### config.mk
export PLATFORM = asap7
export DESIGN_NAME = kfx86_alu_accumulator
export DESIGN_NICKNAME = d
export VERILOG_FILES = /design/src/rtl/kfx86_pkg.sv /design/src/rtl/kfx86_alu_adder.sv /design/src/rtl/kfx86_alu_accumulator.sv
export SDC_FILE = /design/constraint.sdc
export NUM_CORES = 1
export LEC_CHECK = 0
export BUFFER_PORTS_ARGS = -buffer_cell BUFx3_ASAP7_75t_R
export CORE_MARGIN = 1.5
export CORE_UTILIZATION = 60
export CORNER = TC
export DETAILED_ROUTE_END_ITERATION = 8
export PLACE_DENSITY = 0.95
export SETUP_SLACK_MARGIN = 20.0
export SLEW_MARGIN = 20
export SYNTH_ARGS = -nofsm -noshare
export SYNTH_HDL_FRONTEND = slang
export SYNTH_SLANG_ARGS = --single-unit
export TNS_END_PERCENT = 5
### constraint.sdc
# times in ps, capacitances in fF
create_clock -name clock -period 1305 [get_ports clock]
set_clock_uncertainty 10 [all_clocks]
set_input_delay 0 -clock clock [delete_from_list [all_inputs] [get_ports clock]]
set_output_delay 0 -clock clock [all_outputs]
set_load 5 [all_outputs]
### src/rtl/kfx86_pkg.sv
// Shared KFX86 execution-unit definitions: FLAGS layout, ALU opcodes and parity helper.
package kfx86_pkg;

  typedef struct packed {
    logic [3:0] rsv_15_12;
    logic       o;
    logic       d;
    logic       i;
    logic       t;
    logic       s;
    logic       z;
    logic       rsv_5;
    logic       a;
    logic       rsv_3;
    logic       p;
    logic       rsv_1;
    logic       c;
  } flags_t;

  localparam logic [4:0] ALU_OP_ADD = 5'd0;
  localparam logic [4:0] ALU_OP_OR  = 5'd1;
  localparam logic [4:0] ALU_OP_ADC = 5'd2;
  localparam logic [4:0] ALU_OP_SBB = 5'd3;
  localparam logic [4:0] ALU_OP_AND = 5'd4;
  localparam logic [4:0] ALU_OP_SUB = 5'd5;
  localparam logic [4:0] ALU_OP_XOR = 5'd6;
  localparam logic [4:0] ALU_OP_CMP = 5'd7;

  // x86 PF: set when the byte holds an even number of ones
  function automatic logic even_parity(input logic [7:0] value);
    return ~^value;
  endfunction

endpackage

### src/rtl/kfx86_alu_adder.sv
// Byte/word add-subtract with carry-in, producing x86-style carry, aux-carry and overflow.
module kfx86_alu_adder
  import kfx86_pkg::*;
(
  input  logic [15:0] a,
  input  logic [15:0] b,
  input  logic        carry_in,
  input  logic        subtract,
  input  logic        select_word,
  output logic [15:0] sum,
  output logic        carry,
  output logic        aux_carry,
  output logic        overflow
);

  logic [15:0] b_eff;
  logic        cin_eff;
  logic [16:0] sum_word;
  logic [8:0]  sum_byte;
  logic        raw_carry;
  logic        msb_a;
  logic        msb_b;
  logic        msb_r;

  // Subtraction is a + ~b + ~borrow_in; the final carry is inverted back into a borrow
  always_comb begin
    b_eff    = subtract ? ~b : b;
    cin_eff  = carry_in ^ subtract;
    sum_word = {1'b0, a} + {1'b0, b_eff} + {16'd0, cin_eff};
    sum_byte = {1'b0, a[7:0]} + {1'b0, b_eff[7:0]} + {8'd0, cin_eff};
    if (select_word) begin
      sum       = sum_word[15:0];
      raw_carry = sum_word[16];
      msb_a     = a[15];
      msb_b     = b_eff[15];
      msb_r     = sum_word[15];
    end else begin
      sum       = {8'h00, sum_byte[7:0]};
      raw_carry = sum_byte[8];
      msb_a     = a[7];
      msb_b     = b_eff[7];
      msb_r     = sum_byte[7];
    end
    carry     = raw_carry ^ subtract;
    aux_carry = a[4] ^ b[4] ^ sum[4];
    overflow  = (msb_a == msb_b) && (msb_r != msb_a);
  end

endmodule

### src/rtl/kfx86_alu_accumulator.sv
// KFX86 integer ALU: eight arithmetic/logic ops on byte or word operands with registered result and FLAGS.
module kfx86_alu_accumulator
  import kfx86_pkg::*;
(
  input  logic        clock,
  input  logic        reset_n,
  input  logic [4:0]  opcode,
  input  logic [15:0] source_1,
  input  logic [15:0] source_2,
  input  logic [15:0] source_flags,
  input  logic        select_word,
  output logic [15:0] out,
  output logic [15:0] out_flags
);

  flags_t      in_flags;
  flags_t      nxt_flags;
  logic [15:0] nxt_out;
  logic [15:0] byte_mask;
  logic        valid_op;
  logic        subtract;
  logic        carry_in;
  logic [15:0] add_sum;
  logic        add_carry;
  logic        add_aux;
  logic        add_overflow;

  assign in_flags = flags_t'(source_flags);

  always_comb begin
    subtract = (opcode == ALU_OP_SUB) || (opcode == ALU_OP_SBB) || (opcode == ALU_OP_CMP);
    carry_in = ((opcode == ALU_OP_ADC) || (opcode == ALU_OP_SBB)) && in_flags.c;
  end

  kfx86_alu_adder u_adder (
    .a           (source_1),
    .b           (source_2),
    .carry_in    (carry_in),
    .subtract    (subtract),
    .select_word (select_word),
    .sum         (add_sum),
    .carry       (add_carry),
    .aux_carry   (add_aux),
    .overflow    (add_overflow)
  );

  always_comb begin
    nxt_out   = source_1;
    nxt_flags = in_flags;
    valid_op  = 1'b1;
    byte_mask = select_word ? 16'hFFFF : 16'h00FF;
    case (opcode)
      ALU_OP_ADD, ALU_OP_ADC, ALU_OP_SUB, ALU_OP_SBB, ALU_OP_CMP: begin
        nxt_out     = add_sum;
        nxt_flags.c = add_carry;
        nxt_flags.a = add_aux;
        nxt_flags.o = add_overflow;
      end
      ALU_OP_OR, ALU_OP_AND, ALU_OP_XOR: begin
        if (opcode == ALU_OP_OR)
          nxt_out = (source_1 | source_2) & byte_mask;
        else if (opcode == ALU_OP_AND)
          nxt_out = (source_1 & source_2) & byte_mask;
        else
          nxt_out = (source_1 ^ source_2) & byte_mask;
        nxt_flags.c = 1'b0;
        nxt_flags.a = 1'b0;
        nxt_flags.o = 1'b0;
      end
      default: valid_op = 1'b0;
    endcase
    // Byte results already have a zero high byte, so a full-width zero test is exact
    if (valid_op) begin
      nxt_flags.s = select_word ? nxt_out[15] : nxt_out[7];
      nxt_flags.z = (nxt_out == 16'h0000);
      nxt_flags.p = even_parity(nxt_out[7:0]);
    end
  end

  always_ff @(posedge clock or negedge reset_n) begin
    if (!reset_n) begin
      out       <= 16'h0000;
      out_flags <= 16'h0000;
    end else begin
      out       <= nxt_out;
      out_flags <= nxt_flags;
    end
  end

endmodule

==> results of run 1 <==
report_power, final:
part,internal (W),switching [W],leakage (nW),total (W)
Clock,0.00000815,0.00000963,0.793,0.0000178
Sequential,0.0000259,0.000000850,5.63,0.0000268
Combinational,0.0000357,0.0000373,51.5,0.0000731
Total,0.0000698,0.0000478,57.9,0.000118
worst min path at each step:
stage	to	cells after the start	slack, ps	start
floorplan	out[0]	0	-31	reset_n
global placement	out_flags[8]	1	-6	source_flags[8]
detailed placement	out_flags[8]	1	-6	source_flags[8]
CTS	out[4]	3	0.6	source_1[4]
global route	out_flags[1]	5	0.9	source_flags[1]
finish	out[4]	3	3	source_1[4]
placed cells by master, fill, tap and decap left out, types with 6 or more instances in the layout:
cell         instances
OR2x2               10
AO221x1              7
AND3x1              25
OA21x2              31
DFFASRHQNx1         32
NAND2x1             23
BUFx3               87
AO21x1              46
BUFx2               90
XNOR2x2             34
OAI21x1              8
XOR2x2              11
OA211x2             12
NOR2x1              16
AND2x2              34
INVx1               71
TIEHIx1             32
AND4x1              14
OA222x2              7
AND5x1               7
OR4x1                9
OR5x1                6
AO32x1              16
OR3x1               27
AOI21x1             12
registers in the layout, indices dropped and copies added (netlist names):
name / cells
out: 16
out_flags: 16
cells by family after synthesis:
logic type                 Yosys count  share of synthesized area
AOI/OAI and AO/OA                  166                      0.308
xor gates and xnor gates            49                      0.123
adders and majority gates            2                    0.00632
buffers and inverters              118                      0.107
DFF                                 32                      0.188
other                                1                   0.000677
and+or+nand+nor                    181                      0.268
cells in the mapped netlist, types with 8 or more instances:
| library cell | count |
|---|---|
| AOI21x1 | 12 |
| OR4x1 | 9 |
| OR2x2 | 10 |
| AO32x1 | 16 |
| NOR2x1 | 16 |
| OA211x2 | 12 |
| XOR2x2 | 11 |
| OA21x2 | 31 |
| DFFASRHQNx1 | 32 |
| BUFx2 | 39 |
| OR3x1 | 27 |
| AND3x1 | 25 |
| INVx1 | 71 |
| NAND2x1 | 23 |
| AND2x2 | 34 |
| AND4x1 | 14 |
| OAI21x1 | 8 |
| AO21x1 | 46 |
| XNOR2x2 | 34 |
metrics by stage:
| step | area [sq um] | setup slack (ps) | power (W) | instances | hold WS [ps] |
|---|---|---|---|---|---|
| after detailed placement | 71.9 | 708 | 0.0000949 | 694 | -5.80 |
| final | 78.8 | 732 | 0.000118 | 786 | 3.34 |
| after global routing | 78.8 | 719 | 0.000121 | 786 | 0.947 |
| after CTS | 78.7 | 744 | 0.000116 | 785 | 0.568 |
| after floorplan | 66.0 | 753 | 0.0000830 | 580 | -31.2 |
| after global placement | 71.9 | 718 | 0.0000935 | 694 | -5.86 |
what timing repair did:
| item | in CTS | in global routing |
|---|---|---|
| hold buffers | 83 | 1 |
| endpoints found under the hold margin | 61 | 1 |
| endpoints found under the setup margin | 0 | 0 |
final cells by class:
class / count / area (sq um)
tie: 32 / 1.40
multi-input combinational: 398 / 45.5
inverter: 71 / 3.11
clock buffer: 7 / 0.642
sequential: 32 / 12.1
clock inverter: 1 / 0.0729
timing repair buffer: 171 / 13.7
tap: 74 / 2.16
fill: 478 / 24.3
per-layer routing:
| layer | wire [um] | up-vias | part of all wire | global-route usage |
|---|---|---|---|---|
| M7 | 0 | - | 0 | 0 |
| M5 | 37 | 0 | 0.022 | 0.0193 |
| M1 | - | 2238 | - | - |
| M3 | 853 | 501 | 0.51 | 0.241 |
| M2 | 551 | 3119 | 0.33 | 0.248 |
| M6 | 0 | 0 | 0 | 0 |
| M4 | 217 | 32 | 0.13 | 0.0230 |
==> results.md, run 1 <==
* Status: complete, no violations
* H-Tree Depth at 2
* Synthesized flop and latch total at 32
* Die area at between 150 and 200 sq um
* CTS tree: built
* Critical-path top delay cell: NOR2x2
* CTS clk-pin slew, worst paths at 30 ps
* Max incr delay on CP at 69 ps
* Clock buffer depth at 2
* Via density at 7.49
* GR Util All Layers at 0.110
* RSZ-0062 raised after global routing: no
* Initial drt markers at 165
* Critical path buffer and inverter count at 3
* Least-Margin Pin Slew at 175 ps
* Total CTS buffers at 5
* Total Routed Length at 1660 um
* Final Hold Vio Count at 0
* Top cells by area, synth: DFFASRHQNx1, XNOR2x2, AO21x1
* Ys Warns at 1
* WP depth at 17
* Grt ovf at 0
* Post-CTS Resized at 0
* CTS Sinks at 32
* Slew Limit Headroom at 0.454
* Worst path cell trace: BUFx3 -> NOR2x2 -> AND2x4 -> XNOR2x2 -> FAx1 -> FAx1 -> INVx1 -> OA21x2 -> OA33x2 -> AND3x1 -> AO211x2 -> OR5x1 -> OR4x1 -> NOR2x1 -> AND5x1 -> AO22x2 -> BUFx2
* Core area at 103 sq um
* Worst Setup End Kind: flop
* Initial core utilization at 0.627
* Dominant synthesized flop cell: DFFASRHQNx1
* Ant diodes at 0
* Cell taking the most area after synthesis: DFFASRHQNx1
* Die width at 13.4 um
* Max-capacitance violation count at 0
* Wirelength per Cell at 2.11 um
* Final GP Congestion at between 0.6 and 0.7
* Tcrit/Tclk final at 0.439
* Crit Path Category: in -> reg
* Crit-path max FO at 43
* Period minus WS final at approximately 570 ps
* Share of cells above drive strength 1 at 0.479
* Worst Setup SP: opcode[3]
* Worst EP required at 1330 ps
* Final Net Count at 769
* Delay-heaviest family, CP: simple AND/OR/NAND/NOR gates
* P per Cell Area at 1490 nW/um^2
* Most used cell, CP: FAx1
* Height of the die at 13.4 um
* CP endpoint: out_flags[6]
* Via count at 5890
* DRT Pass-1 Iters at 4
* Ys async rst share at 1.00
* Synth top area share at 0.188
* Worst Path Arrival at 598 ps
* Hold/Removal Path Class: in -> reg
* Final core utilization at 0.765
* Setup TNS at 0 ps
* Setup-failing EPs final at 0
* Post-synth cell types at 49
* Root buf cell: BUFx2
* Fmax at 1750 MHz
* Max-slew violations at 0
* Port Buf Inserts at 87
* DRC viols at 0
* Cell Area, Synth at 64.6 sq um
* Leak at 57.9 nW
* Vias in the first global route at 5388
* Rows at 37
* Largest net degree at the start of global routing at a little under 50
* Area delta synth->final at 21.9%
* VDD IR max at 0.00120 V
* Routed Antenna Nets at 0
* Boundary Pins at 88
* CP startpoint kind: input pin
* Syn Inst Count at 549
* Post-synthesis area per instance at 0.118 sq um
* First-pass GRT wire length at 2660 um
* Sequential area share after synthesis at 0.188
* # Post-CTS Setup Buffers at 0
* DP HPWL at 1200 um
(Power assumes the default switching activity.)
==> inputs of run 2 (changes only) <==
- CORE_UTILIZATION: 60 -> 58
- PLACE_DENSITY: 0.95 -> 0.93
- clock period: 1305 -> 540 ps (I/O delays scaled with it)
==> run 2 against run 1 <==
Largest power group unchanged. Setup slack lost 670 ps. Global-route usage shrank 0.36 points. Utilization shrank 3.0 points. Sequential share of layout area shrank 0.12 points. Sequential cell count is the same. Combinational power grew 140%. First-iteration DRC count grew 15%. Highest routed layer unchanged. Non-clock buffer count grew 7.
==> results.md, run 2 (synthesized netlist as in run 1, its figures left out) <==
* Status: complete, no violations
* Fmax at 2080 MHz
* DRC viols at 0
* Boundary Pins at 88
* Period minus WS final at 480 ps
* Share of total power in combinational logic at 0.628
* Rows at 38
* Worst EP required at 564 ps
* NetSw at 0.000114 W
* First-pass GRT wire length at 2600 um
* Cells after DPL at 701
* Worst path cell trace: BUFx3 -> OA21x2 -> AND2x4 -> BUFx3 -> XNOR2x2 -> FAx1 -> INVx1 -> OA21x2 -> OA33x2 -> AND3x1 -> AO211x2 -> OR5x1 -> OR4x1 -> NOR2x1 -> AND5x1 -> AO22x2 -> BUFx2
* CTS Sinks at 32
* Die width at 13.6 um
* Hold/Removal Path Class: in -> async
* Critical-path top delay cell: XNOR2x2
* Sequential Power Share at 0.229
* Worst hold slack at 2.03 ps
* Tcrit/Tclk final at 0.889
* Setup TNS at 0 ps
* Sw Ratio at 0.402
* DP Area at around 72 sq um
* Max incr delay on CP at 45 ps
* Wirelength per Cell at between 2 and 2.5 um
* Clock buffer depth at 2
* DRT Pass-1 Iters at 4
* Reg area at 12.1 sq um
* Finished Cell Area at 79.4 sq um
* Die area at 184 sq um
* Final Hold Vio Count at 0
* Total CTS buffers at 5
* Worst Setup End Kind: flop
* Area delta synth->final at 22.9%
* Setup-failing EPs final at 0
* Least-Margin Pin Slew at 154 ps
* Final GP Congestion at 0.622
* Vias in the first global route at 5430
* Final Power at roughly 0.00028 W
* Post-CTS Resized at 0
* Worst Path Arrival at between 500 and 600 ps
* Fill cells at roughly 490
* Final Net Count at 776
* P per Cell Area at 3560 nW/um^2
* Grt ovf at 0
* Area of the multi-input gates at 45.6 sq um
* Via density at 7.44
* Clock power share at 0.143
* Delay-heaviest family, CP: simple AND/OR/NAND/NOR gates
* Core area at 108 sq um
* Internal at 0.000169 W
* Initial core utilization at 0.598
* Ant diodes at 0
* Initial drt markers at between 150 and 200
* H-Tree Depth at 2
* CTS clk-pin slew, worst paths at 30 ps
* Via count at 5907
* Max-capacitance violation count at 0
* Share of cells above drive strength 1 at 0.483
* Largest net degree at the start of global routing at 42
* Commonest cells after routing, fill and taps aside: BUFx2, BUFx3, INVx1, AO21x1, XNOR2x2
* CTS tree: built
* CP startpoint kind: input pin
* RSZ-0062 raised after global routing: no
* Total Routed Length at around 1700 um
* Max-slew violations at 0
* Height of the die at about 14 um
* Non-filler instance count after layout at 794
* Critical path buffer and inverter count at 4
* Root buf cell: BUFx2
* Leak at 58.7 nW
* Port Buf Inserts at 87
* Routed Antenna Nets at 0
* DP HPWL at roughly 1200 um
* Crit-path max FO at 14
* VDD IR max at 0.00344 V
* Crit Path Category: in -> reg
* Slew Limit Headroom at 0.518
* GR Util All Layers at 0.107
* Largest regs: out: 16 flops, out_flags: 16 flops
* Worst Setup SP: opcode[0]
[run 2: cell types whose count changed in the layout (fill, tap and decap cells not counted)]
cell    before  now
AND2x2      34   33
BUFx3       87   92
INVx3        1    0
AND2x4       1    2
BUFx2       90   92
[run 2: final timing paths]
path,end,slack (ps),cells after the start
max in group asynchronous,out_flags[15],483,4
min in group clock,out_flags[8],4,5
setup / recovery,out_flags[6],60,17
hold / removal,out_flags[3],2,4
[run 2: repair_timing]
item / in CTS / in global routing
setup buffers: 0 / 0
hold endpoints to repair: 60 / 5
hold buffers: 81 / 5
[run 2: cell type report]
cell class                      count  share of cell area
Inverter                           71              0.0391
Sequential cell                    32               0.153
Tap cell                           76              0.0279
Multi-Input combinational cell    398               0.574
Clock buffer                        7             0.00808
Timing Repair Buffer              178               0.180
Tie cell                           32              0.0176
[run 2: routing by layer]
layer	share of wire	vias to the layer above	track usage	wire length [um]
M7	0	-	0	0
M6	0	0	0	0
M5	0.030	0	0.0222	50
M4	0.14	56	0.0245	226
M3	0.52	503	0.232	860
M2	0.32	3097	0.236	523
M1	-	2251	-	-
[run 2: stage by stage]
step                setup WS, ps  utilization
floorplan                   9.99            -
CTS                         62.2        0.732
finish                      59.7        0.735
detailed placement          26.2        0.671
global placement            32.1        0.671
global route                49.9        0.735
[run 2: power groups by stage]
stage                     registers [W]  logic (W)  clock network, W
after floorplan               0.0000660   0.000135                 0
after global placement        0.0000661   0.000161                 0
after detailed placement      0.0000663   0.000164                 0
after CTS                     0.0000646   0.000175         0.0000404
after global routing          0.0000651   0.000184         0.0000430
final                         0.0000648   0.000178         0.0000403
==> inputs of run 3 (changes only) <==
- ABC_AREA: unset -> 1
==> run 3 against run 2 <==
The run now ends with negative hold slack unresolved. Worst hold slack worse by 2.2 ps. Via count fell by 8.9%. Final cell count is 8.3% higher. Global-route usage decreased by 1.2 points. Clock power is 34% higher. Non-clock buffer count grew 14. Area after synthesis shrank 2.6%. Critical path depth grew 4. Utilization up 3.1 points.
==> results.md, run 3 <==
* Sequential area share after synthesis at 0.193
* Final core utilization at 0.766
* Cell Area, Synth at 63.0 sq um
* Height of the die at between 10 and 15 um
* Rows at 38
* CP startpoint kind: input pin
* Routed Antenna Nets at 0
* Final GP Congestion at 0.562
* Worst path cell trace: BUFx3 -> NOR2x1 -> BUFx3 -> INVx1 -> NOR2x2 -> INVx2 -> NAND2x2 -> OAI21x1 -> BUFx2 -> AOI21x1 -> BUFx2 -> NOR2x1 -> XOR2x2 -> INVx1 -> OAI21x1 -> NAND2x1 -> NOR2x1 -> OAI21x1 -> NAND2x1 -> AOI21x1 -> BUFx2
* Fin worst setup slack at 54.1 ps
* Cell taking the most area after synthesis: DFFASRHQNx1
* Worst Path Arrival at 509 ps
* Die area at 180 sq um
* Largest family of logic cells by synthesized area: compound AO/OA/AOI/OAI gates
* Status: complete, but fails checks
* Port Buf Inserts at 87
* CTS clk-pin slew, worst paths at 29 ps
* Via count at ~5400
* Adder-Cell Fraction of Synth Area at 0.00857
* Worst EP required at around 560 ps
* Critical-path top delay cell: INVx1
* Fmax at ~2100 MHz
* Dominant synthesized flop cell: DFFASRHQNx1
* Setup-failing EPs final at 0
* DP Area at 73.3 sq um
* Post-synthesis area per instance at 0.111 sq um
* Leak at 58.3 nW
* Final Net Count at 841
* Fill cells at between 500 and 600
* Hold/Removal Path Class: in -> async
* Via density at 6.26
* DRT Pass-1 Iters at 4
* VDD IR max at 0.00224 V
* Simple-Gate Fraction of Synth Area at 0.287
* H-Tree Depth at 2
* Top cells by area, synth: DFFASRHQNx1, OAI21x1, NAND2x1
* Largest regs: out: 16 flops, out_flags: 16 flops
* CTS tree: built
* Initial core utilization at 0.592
* CTS Sinks at 32
* Finished Cell Area at a little over 80 sq um
* Compound-gate portion of the synthesized area at 0.309
* Grt ovf at 0
* Final Hold Vio Count at 1
* Tcrit/Tclk final at 0.900
* Least-Margin Pin Slew at 163 ps
* NetSw at 0.000127 W
* DRC viols at 0
* Max-slew violations at 0
* Clock power share at 0.186
* Max-capacitance violation count at 0
* Total Routed Length at 1380 um
* GR Util All Layers at 0.0945
* Post-Place Setup Slack at a little over 50 ps
* Most common cell in the netlist: INVx1
* Share of cells above drive strength 1 at 0.351
* Die width at 13.4 um
* Crit Path Category: in -> reg
* Total CTS buffers at 5
* Boundary Pins at 88
* Post-synth cell types at 35
* Synth top area share at 0.193
* Slew Limit Headroom at 0.489
* Core area at 106 sq um
* Internal at 0.000164 W
* Ant diodes at 0
* Share of total power in combinational logic at 0.594
* Vias in the first global route at 5165
* Failing checks: negative hold slack
* Ys Warns at 1
* First-pass GRT wire length at 2300 um
* Top cells by count, synth: INVx1, NAND2x1, OAI21x1
* Leading cell type in the layout, fill and taps excluded: INVx1
* Initial drt markers at between 100 and 150
* Area delta synth->final at 29.4%
* Sw Ratio at 0.436
* Syn Inst Count at roughly 570
* Max incr delay on CP at 65 ps
* DP HPWL at 1130 um
* # Post-CTS Setup Buffers at 0
* Root buf cell: BUFx2
* P per Cell Area at around 3600 nW/um^2
* Setup TNS at 0 ps
* Largest net degree at the start of global routing at 33
* XOR/XNOR Fraction of Synth Area at 0.0906
* Ys async rst share at 1.00
* Wirelength per Cell at 1.60 um
* RSZ-0062 raised after global routing: no
* Worst hold slack at -0.151 ps
* Crit-path max FO at 15
* Sequential Power Share at 0.220
* Period minus WS final at 486 ps
* Commonest cells after routing, fill and taps aside: INVx1, BUFx2, BUFx3, NAND2x1, OAI21x1
* Worst Setup End Kind: flop
* Clock buffer depth at 2
* Synthesized flop and latch total at 32
-- run 3: final timing paths --
kind                              from       endpoint
max                          opcode[2]   out_flags[2]
min                            reset_n  out_flags[14]
max in group asynchronous      reset_n  out_flags[15]
min in group clock         source_1[6]         out[6]
-- run 3: critical path, delay by kind of cell --
kind / cells / cell delay (ps)
compound gates: 5 / 64
xor+xnor: 1 / 36
buf+inv: 8 / 249
simple gates: 7 / 153
-- run 3: layer usage --
metal  wire, um  vias up  GRT usage
M1            -     2181          -
M2          478     2801      0.213
M3          683      341      0.194
M4          149       56     0.0174
M5           68        2     0.0350
M6            0        0          0
M7            0        -          0
-- run 3: layout make-up --
type                    instances  area (sq um)  share of cell area
clock buffers                   8         0.948              0.0116
inverters                     127          5.60              0.0687
multi-input cells             393          43.8               0.538
repair buffers                192          15.4               0.188
well taps                      76          2.22              0.0272
flip-flops and latches         32          12.1               0.149
tie cells                      32          1.40              0.0172
-- run 3: metrics by stage --
| stage | total power (W) | cells |
|---|---|---|
| 4_1_cts | 0.000290 | 855 |
| 3_5_place_dp | 0.000225 | 753 |
| 2_1_floorplan | 0.000190 | 599 |
| 5_1_grt | 0.000302 | 860 |
| 3_3_place_gp | 0.000222 | 753 |
| 6_report | 0.000290 | 860 |
-- run 3: kinds of logic after synthesis --
logic type | after synthesis
simple gates | 184
compound gates | 171
buf+inv | 142
xor+xnor | 35
flops | 32
fa+ha+maj | 3
other cells | 1
-- run 3: power groups by stage --
stage	clock, W	combinational, W	sequential [W]
floorplan	0	0.000125	0.0000653
global placement	0	0.000156	0.0000654
detailed placement	0	0.000159	0.0000655
CTS	0.0000549	0.000171	0.0000638
global route	0.0000576	0.000180	0.0000640
finish	0.0000541	0.000172	0.0000638
-- run 3: repair_timing --
action / 4_1_cts / 5_1_grt
endpoints found under the hold margin: 63 / 5
hold buffers: 94 / 5
gates resized for setup: 0 / 0
